### src/rtl/matmul_pkg.sv
// Shared definitions for the matrix multiplier front end: the skewer FSM
// states and the helpers that size the skewer from the bus geometry.
package matmul_pkg;

  typedef enum logic [1:0] {
    IDLE  = 2'd0,
    ISSUE = 2'd1,
    DRAIN = 2'd2
  } skew_state_t;

  // Number of matrix elements carried by one row/column word, which is also
  // the matrix dimension and the number of pusher lanes.
  function automatic int dim_f(input int bus, input int data);
    return bus / data;
  endfunction

  // The counter spans both the issue phase (DIM cycles) and the drain phase
  // (DIM cycles), so it must be able to hold 2*DIM-1 without wrapping.
  function automatic int cnt_width_f(input int dim);
    return (dim < 1) ? 1 : $clog2(2 * dim);
  endfunction

endpackage

### src/rtl/operand_skewer.sv
// Operand skewer: latches a DIM x DIM operand matrix on start and feeds
// word k to pusher lane k for a single cycle, k cycles after lane 0, so the
// elements enter the systolic array on a diagonal. After the issue phase it
// waits DIM more cycles for the byte-serialising pushers to drain, then
// pulses done_o.
module operand_skewer
  import matmul_pkg::*;
#(
  parameter int BUS_WIDTH  = 32,
  parameter int DATA_WIDTH = 8
) (
  input  logic                                   clk_i,
  input  logic                                   rst_ni,
  input  logic                                   start_i,
  input  logic [dim_f(BUS_WIDTH,DATA_WIDTH)*BUS_WIDTH-1:0] mat_i,
  output logic [dim_f(BUS_WIDTH,DATA_WIDTH)*BUS_WIDTH-1:0] lane_o,
  output logic                                   ready_o,
  output logic                                   busy_o,
  output logic                                   done_o
);

  localparam int DIM = dim_f(BUS_WIDTH, DATA_WIDTH);
  localparam int CW  = cnt_width_f(DIM);
  localparam int MW  = DIM * BUS_WIDTH;

  localparam logic [CW-1:0] LAST_ISSUE = CW'(DIM - 1);
  localparam logic [CW-1:0] LAST_DRAIN = CW'(2 * DIM - 1);

  // A word that does not split into whole elements cannot feed the pushers.
  if (BUS_WIDTH % DATA_WIDTH != 0) begin : g_width_check
    $error("operand_skewer: BUS_WIDTH must be a multiple of DATA_WIDTH");
  end

  skew_state_t   state_q, state_d;
  logic [CW-1:0] cnt_q, cnt_d;
  logic [MW-1:0] latch_q, latch_d;
  logic [MW-1:0] lane_q, lane_d;

  // State, counter, operand latch and lane registers; reset abandons any
  // sequence in flight and clears the lanes at once.
  always_ff @(posedge clk_i or negedge rst_ni) begin
    if (!rst_ni) begin
      state_q <= IDLE;
      cnt_q   <= '0;
      latch_q <= '0;
      lane_q  <= '0;
    end else begin
      state_q <= state_d;
      cnt_q   <= cnt_d;
      latch_q <= latch_d;
      lane_q  <= lane_d;
    end
  end

  // Next-state logic: start is honoured only from IDLE, which is also what
  // makes a start during busy leave the latch untouched. The counter is
  // cleared on every IDLE entry and simply counts through ISSUE and DRAIN.
  always_comb begin
    state_d = state_q;
    cnt_d   = cnt_q;
    latch_d = latch_q;
    unique case (state_q)
      IDLE: begin
        if (start_i) begin
          state_d = ISSUE;
          cnt_d   = '0;
          latch_d = mat_i;
        end
      end
      ISSUE: begin
        cnt_d = cnt_q + 1'b1;
        if (cnt_q == LAST_ISSUE) begin
          state_d = DRAIN;
        end
      end
      DRAIN: begin
        if (cnt_q == LAST_DRAIN) begin
          state_d = IDLE;
          cnt_d   = '0;
        end else begin
          cnt_d = cnt_q + 1'b1;
        end
      end
      default: begin
        state_d = IDLE;
        cnt_d   = '0;
      end
    endcase
  end

  // Lane mux: evaluated on the upcoming state so that the registered lane
  // word appears the cycle right after the start edge. Only the lane whose
  // index matches the counter carries data; every other lane is forced to
  // zero, so no lane is ever held nonzero long enough to re-trigger a pusher.
  for (genvar k = 0; k < DIM; k++) begin : g_lane
    assign lane_d[k*BUS_WIDTH +: BUS_WIDTH] =
      ((state_d == ISSUE) && (cnt_d == CW'(k))) ? latch_d[k*BUS_WIDTH +: BUS_WIDTH]
                                                : '0;
  end

  // Status flags come straight from the registered state and counter.
  always_comb begin
    busy_o  = (state_q != IDLE);
    ready_o = (state_q == IDLE);
    done_o  = (state_q == DRAIN) && (cnt_q == LAST_DRAIN);
    lane_o  = lane_q;
  end

endmodule

### config.mk
export PLATFORM = asap7
export DESIGN_NAME = operand_skewer
export DESIGN_NICKNAME = d
export VERILOG_FILES = /design/src/rtl/matmul_pkg.sv /design/src/rtl/operand_skewer.sv
export SDC_FILE = /design/constraint.sdc
export NUM_CORES = 1
export LEC_CHECK = 0
export ABC_AREA = 0
export BUFFER_PORTS_ARGS = -buffer_cell BUFx2_ASAP7_75t_R
export CAP_MARGIN = 10
export CORE_MARGIN = 1
export CORE_UTILIZATION = 50
export CORNER = BC
export DETAILED_ROUTE_END_ITERATION = 10
export PLACE_DENSITY = 0.75
export SLEW_MARGIN = 20
export SYNTH_ARGS = -nofsm -noshare
export SYNTH_HDL_FRONTEND = slang
export SYNTH_SLANG_ARGS = --single-unit
### constraint.sdc
# times in ps, capacitances in fF
create_clock -name clk_i -period 220 [get_ports clk_i]
set_input_delay 11 -clock clk_i [delete_from_list [all_inputs] [get_ports clk_i]]
set_output_delay 11 -clock clk_i [all_outputs]
set_load 5 [all_outputs]
==> results.json, run 1 <==
{
  "status": "completed",
  "power.total_mw": 8.59,
  "clk_pin_slew_ps": 12,
  "critPathBufInv": 2,
  "cp_common_cell": "OR3x1",
  "p_sw_share_pct": 34.7,
  "wire_per_inst_um": 1.93,
  "die_area_um2": 377,
  "p_leak_nw": 117,
  "dpl.hpwl_mm": 2.12,
  "cp-end-kind": "output pin",
  "start_kind": "flop",
  "cap_violations": 0,
  "syn_to_final_growth_pct": 58.1,
  "grt_pass1_vias": 11000,
  "nNetsFinal": 2185,
  "cts_root_buffer": "BUFx4",
  "die_y_um": 19.4,
  "grt_max_degree": 68,
  "path_cells": "OR3x1 > OR3x1 > INVx1 > BUFx3",
  "power.density_mw_per_mm2": 35800,
  "syn_inst": 861,
  "routed_via_density": 6.20,
  "io_pins": 262,
  "power_frac_clock_pct": 15.6,
  "synth_compound_gate_area_share_pct": 18.9,
  "cts_tree": "done",
  "syn_area_um2": 152,
  "finalHoldViolations": 0,
  "fillers": 1050,
  "cp.required_ps": 209,
  "synth_top_cell_by_area": "DFFASRHQNx1",
  "crit_family": "simple AND/OR/NAND/NOR gates",
  "ys_types": 23,
  "syn_avg_cell_area_um2": 0.176,
  "yosys_warnings": 1,
  "yosysTopAreaCellShare_pct": 65.1,
  "p_int_mw": 5.61,
  "ir_drop_uv": 8770,
  "grt_pass1_wl_mm": 5.33,
  "setup_tns_ps": 0,
  "diodes": 0,
  "worst_pin_slew_ps": 103,
  "drive_above_1_share_pct": 61.3,
  "overflow": 0,
  "pre_cts_ws_ps": 32.4,
  "p_sw_mw": 2.98,
  "clk_latency_ps": 74,
  "first_iter_violations": 448,
  "slew_headroom_pct": 68.0,
  "firstDrtPassIters": 4,
  "slew_violations": 0,
  "gp_congestion": 0.543,
  "fin_crit_sh_pct": 95.2,
  "h-tree-depth": 1,
  "slowest_delay_ps": 49,
  "criticalPathCategory": "reg2out",
  "synth_xor_area_share_pct": 0.211,
  "cts_sinks": 261,
  "hold_class": "in2async",
  "setup_viol": 0,
  "die_x_um": 19.4,
  "placed_area_um2": 185,
  "core_area_um2": 300,
  "rows": 64,
  "drtAntennaViolNets": 0,
  "synth_comb_area_leader": "compound AO/OA/AOI/OAI gates",
  "drt-total-wl_mm": 4.24,
  "drc": 0,
  "seq_power_share_pct": 36.3,
  "grtUsageTotal_pct": 10.5,
  "p_comb_share_pct": 48.1,
  "portBuffers": 261,
  "synth_seq_area_share_pct": 65.1,
  "cts-buffers-inserted": 29,
  "crit_slowest_cell": "DFFASRHQNx1",
  "skew_ps": 5.10,
  "synth.area.top_cells": "DFFASRHQNx1, OA211x2, OA21x2",
  "async_flop_share_pct": 100,
  "yosys.area_share.simple_pct": 8.34,
  "via_count": 13600,
  "ys_seq_elements": 261,
  "rsz0062_at_grt": "no",
  "fin_crit_ps": 210,
  "cp.arrival_ps": 199,
  "fin_util_pct": 79.9,
  "fmax_ghz": 4.77,
  "start_util_pct": 50.6,
  "path_max_fanout": 4,
  "synthAdderAreaFrac_pct": 0,
  "setup_ws_ps": 10.5,
  "synthFlopType": "DFFASRHQNx1",
  "final_area_um2": 240,
  "clk_path_buf_depth": 3
}
path summary, 6_finish.rpt:
check,start,slack [ps],depth (start not counted),end
worst max-delay path,cnt_q[2],10,4,done_o
worst min-delay path,rst_ni,1,6,lane_o[122]
worst max register to register,state_q[0],13,6,latch_q[21]
worst min register to register,latch_q[117],56,2,lane_o[117]
max in group asynchronous,rst_ni,131,8,latch_q[73]
min in group clk_i,mat_i[20],4,6,lane_o[20]
cells in the final DEF, fill, tap and decap left out:
master	instances
AO32x1	1
OR3x1	2
BUFx4	3
TIEHIx1	261
AO21x1	3
AND3x1	2
INVx1	136
DFFASRHQNx1	261
OR4x1	2
BUFx2	926
AND4x1	1
AOI21x1	1
INVx2	1
AND5x1	3
AND2x2	2
BUFx5	1
BUFx3	31
NAND3x2	1
BUFx8	30
BUFx16f	2
BUFx6f	12
OA21x2	127
NAND2x1	128
XOR2x2	2
AO33x2	2
OA211x2	128
INVx3	1
cells in the mapped netlist (2+ instances only):
master / number
DFFASRHQNx1: 261
INVx1: 136
AO21x1: 3
AND3x1: 2
BUFx2: 41
AO33x2: 2
OA21x2: 127
AND2x2: 2
XOR2x2: 2
OA211x2: 128
BUFx6f: 14
NAND2x1: 128
AND5x1: 3
OR3x1: 2
OR4x1: 2
layout make-up:
class / instances / area (um^2) / share of cell area [%]
Sequential cell: 261 / 98.9 / 41.2
Timing Repair Buffer: 959 / 71.8 / 29.9
Multi-Input combinational cell: 405 / 41.7 / 17.4
Tie cell: 261 / 11.4 / 4.75
Clock buffer: 46 / 6.50 / 2.71
Inverter: 137 / 6.01 / 2.50
Tap cell: 128 / 3.73 / 1.55
Clock inverter: 1 / 0.0729 / 0.0304
state kept, by name (all words and copies together), names as in the netlist:
name,cells
latch_q,128
lane_o,128
cnt_q,3
state_q,2
through the flow:
step / hold slack, ps / instances
after floorplan: -5.90 / 1121
after global placement: 20.8 / 1489
after detailed placement: 23.8 / 1489
after CTS: -48.7 / 1848
after global routing: -0.292 / 2198
final: 1.03 / 2198
kinds of logic (layout without fill, tap and decap cells):
family / count (synthesis) / after routing
buffers and inverters: 194 / 1143
XOR/XNOR: 2 / 2
flip-flops: 261 / 261
AO/OA/AOI/OAI: 262 / 262
other: 1 / 261
AND/OR/NAND/NOR: 141 / 141
worst reg2reg max path: cells and delay by family, from the launching register on:
family | cells | stage delay (ps)
AND/OR/NAND/NOR | 2 | 57
buffers and inverters | 3 | 67
flip-flops | 1 | 51
AO/OA/AOI/OAI | 1 | 20
repair_timing:
item / in CTS / in global routing
endpoints found under the setup margin: 2 / 1
cloned: 0 / 0
hold buffers: 309 / 345
resized for setup: 0 / 1
pin swaps: 0 / 1
setup buffers: 3 / 3
endpoints found under the hold margin: 360 / 260
power by group through the flow:
stage	clock network [mW]	registers, mW	logic [mW]
final	1.34	3.12	4.13
after global routing	1.39	3.14	4.27
after CTS	1.32	3.10	3.76
after detailed placement	0	3.15	3.23
after global placement	0	3.15	3.19
after floorplan	0	3.10	2.63
layer usage:
metal / share of wire (%) / global-route usage, % / vias to the layer above / wire length (um)
M3: 55 / 22.0 / 1162 / 2330
M7: 0 / 0 / - / 0
M1: - / - / 4944 / -
M2: 28 / 22.7 / 7306 / 1200
M6: 0 / 0 / 0 / 0
M4: 12 / 3.43 / 223 / 506
M5: 4.8 / 3.42 / 2 / 203
(Power assumes the default switching activity.)
==> run 2: changes to the inputs <==
--- a/config.mk
+++ b/config.mk
@@ -5,7 +5,7 @@
 export SDC_FILE = /design/constraint.sdc
 export NUM_CORES = 1
 export LEC_CHECK = 0
-export ABC_AREA = 0
+export ABC_AREA = 1
 export BUFFER_PORTS_ARGS = -buffer_cell BUFx2_ASAP7_75t_R
 export CAP_MARGIN = 10
 export CORE_MARGIN = 1
==> results.json, run 2 <==
{
  "syn_to_final_growth_pct": 61.2,
  "status": "complete, but fails checks",
  "power.density_mw_per_mm2": 42600,
  "cts_tree": "done",
  "pre_cts_ws_ps": 3.53,
  "cts-buffers-inserted": 30,
  "diodes": 0,
  "drt-total-wl_mm": 4.77,
  "setup_viol": 43,
  "fin_crit_ps": 226,
  "cts_sinks": 261,
  "grt_pass1_wl_mm": 5.74,
  "clk_latency_ps": 75,
  "cp.arrival_ps": 285,
  "portBuffers": 261,
  "async_flop_share_pct": 100,
  "slew_violations": 0,
  "setup_tns_ps": -77.6,
  "synth_comb_area_leader": "simple AND/OR/NAND/NOR gates",
  "synth_seq_area_share_pct": 59.3,
  "start_util_pct": 50.7,
  "cp-end-kind": "flop",
  "syn_area_um2": 167,
  "synth_compound_gate_area_share_pct": 9.44,
  "gp_congestion": 0.562,
  "drc": 0,
  "ys_seq_elements": 261,
  "die_y_um": 20.3,
  "yosysMostFrequentCell": "DFFASRHQNx1",
  "grtUsageTotal_pct": 10.7,
  "start_kind": "flop",
  "grt_pass1_vias": 11700,
  "mostFrequentLayoutCells": "BUFx2, DFFASRHQNx1, TIEHIx1",
  "yosys.area_share.simple_pct": 21.0,
  "synth.area.top_cells": "DFFASRHQNx1, NOR3x1, OAI21x1",
  "path_max_fanout": 36,
  "via_count": 14000,
  "drtAntennaViolNets": 0,
  "grt_max_degree": 73,
  "ir_drop_uv": 15600,
  "layout_commonest_cell": "BUFx2",
  "synth_top_cell_by_area": "DFFASRHQNx1",
  "routed_via_density": 5.89,
  "synthAdderAreaFrac_pct": 0,
  "wire_per_inst_um": 2.00,
  "slew_headroom_pct": 52.3,
  "synthFlopType": "DFFASRHQNx1",
  "core_area_um2": 329,
  "hold_class": "in2reg",
  "ys_types": 24,
  "synth_xor_area_share_pct": 0.288,
  "clk_pin_slew_ps": 13,
  "register_area_um2": 98.9,
  "cp.required_ps": 279,
  "violations": "negative setup slack",
  "r2r_slack_ps": -6,
  "setup_ws_ps": -6.41,
  "first_iter_violations": 309,
  "syn_avg_cell_area_um2": 0.168,
  "cts_root_buffer": "BUFx4",
  "fillers": 1094,
  "die_x_um": 20.3,
  "syn_inst": 994,
  "yosysTopAreaCellShare_pct": 59.3,
  "overflow": 0,
  "io_pins": 262,
  "finalHoldViolations": 0,
  "rsz0062_at_grt": "yes",
  "fin_util_pct": 81.8,
  "fmax_ghz": 4.42,
  "cap_violations": 0,
  "rows": 67,
  "fin_crit_sh_pct": 103,
  "die_area_um2": 411,
  "clk_path_buf_depth": 3,
  "nNetsFinal": 2362,
  "h-tree-depth": 1,
  "drive_above_1_share_pct": 49.8,
  "synth_commonest_cells": "DFFASRHQNx1, INVx1, NAND2x1",
  "worst_pin_slew_ps": 153,
  "criticalPathCategory": "reg2reg",
  "multi_input_area_um2": 56.4,
  "dpl.hpwl_mm": 2.30,
  "yosys_warnings": 1,
  "skew_ps": 5.18,
  "p_leak_nw": 123,
  "firstDrtPassIters": 4
}
[run 2: changes by cell type after synthesis, moves of 7 or more]
cell | previous run | this run
BUFx6f | 14 | 7
OA21x2 | 127 | 1
BUFx3 | 1 | 9
OAI21x1 | 0 | 132
OA211x2 | 128 | 0
NOR3x2 | 0 | 10
NOR3x1 | 0 | 120
NAND2x1 | 128 | 139
INVx1 | 136 | 260
BUFx2 | 41 | 33
[run 2: cells by family (layout without fill, tap and decap cells)]
logic type,after synthesis,after routing
flip-flops,261,261
buffers and inverters,317,1312
other,1,261
AO/OA/AOI/OAI,135,135
AND/OR/NAND/NOR,277,277
XOR/XNOR,3,3
[run 2: routing by layer]
layer | global-route usage, % | up-vias | routed length (um)
M4 | 3.42 | 214 | 481
M3 | 23.1 | 1065 | 2680
M7 | 0 | - | 0
M1 | - | 5122 | -
M6 | 0 | 0 | 0
M2 | 22.7 | 7634 | 1390
M5 | 2.91 | 0 | 218
[run 2: final timing paths]
path | startpoint | endpoint | cells after the start
setup reg to reg | state_q[0] | latch_q[81] | 9
hold reg to reg | latch_q[67] | latch_q[67] | 3
setup / recovery | state_q[0] | latch_q[81] | 9
max in group asynchronous | rst_ni | lane_o[70] | 6
min in group asynchronous | rst_ni | latch_q[21] | 6
hold / removal | mat_i[111] | lane_o[111] | 7
[run 2: per-stage QoR]
step	hold slack [ps]	instance area, um^2	std cells	power (mW)
after global placement	25.1	202	1637	7.86
after global routing	-0.131	269	2383	11.8
after detailed placement	24.3	202	1637	7.92
final	2.48	269	2383	11.5
after CTS	-49.8	235	2025	10.0
after floorplan	-5.90	178	1254	7.08
[run 2: worst max-delay path, stage by stage, from the launching register on]
cell	delay, ps
DFFASRHQNx1	49
NAND2x2	13
INVx3	9
NAND2x2	15
BUFx24	27
NAND2x2	23
OAI21x1	11
BUFx3	18
INVx2	5
BUFx2	12
[run 2: what timing repair did]
| item | CTS | global route |
|---|---|---|
| setup endpoints to repair | 0 | 114 |
| resized for setup | 0 | 96 |
| setup buffers | 0 | 24 |
| endpoints found under the hold margin | 521 | 260 |
| hold buffers | 338 | 330 |
[run 2: area by class of cell]
cell class | count | share of cell area [%]
multi-input combinational | 415 | 20.9
tie | 261 | 4.24
timing repair buffer | 1001 | 29.5
tap | 134 | 1.45
inverter | 261 | 4.27
sequential | 261 | 36.8
clock inverter | 1 | 0.130
clock buffer | 49 | 2.75
[run 2: where the power goes]
part	switching, mW	total (mW)	internal (mW)
sequential	0.346	3.07	2.72
clock	0.638	1.48	0.844
combinational	4.16	6.92	2.76
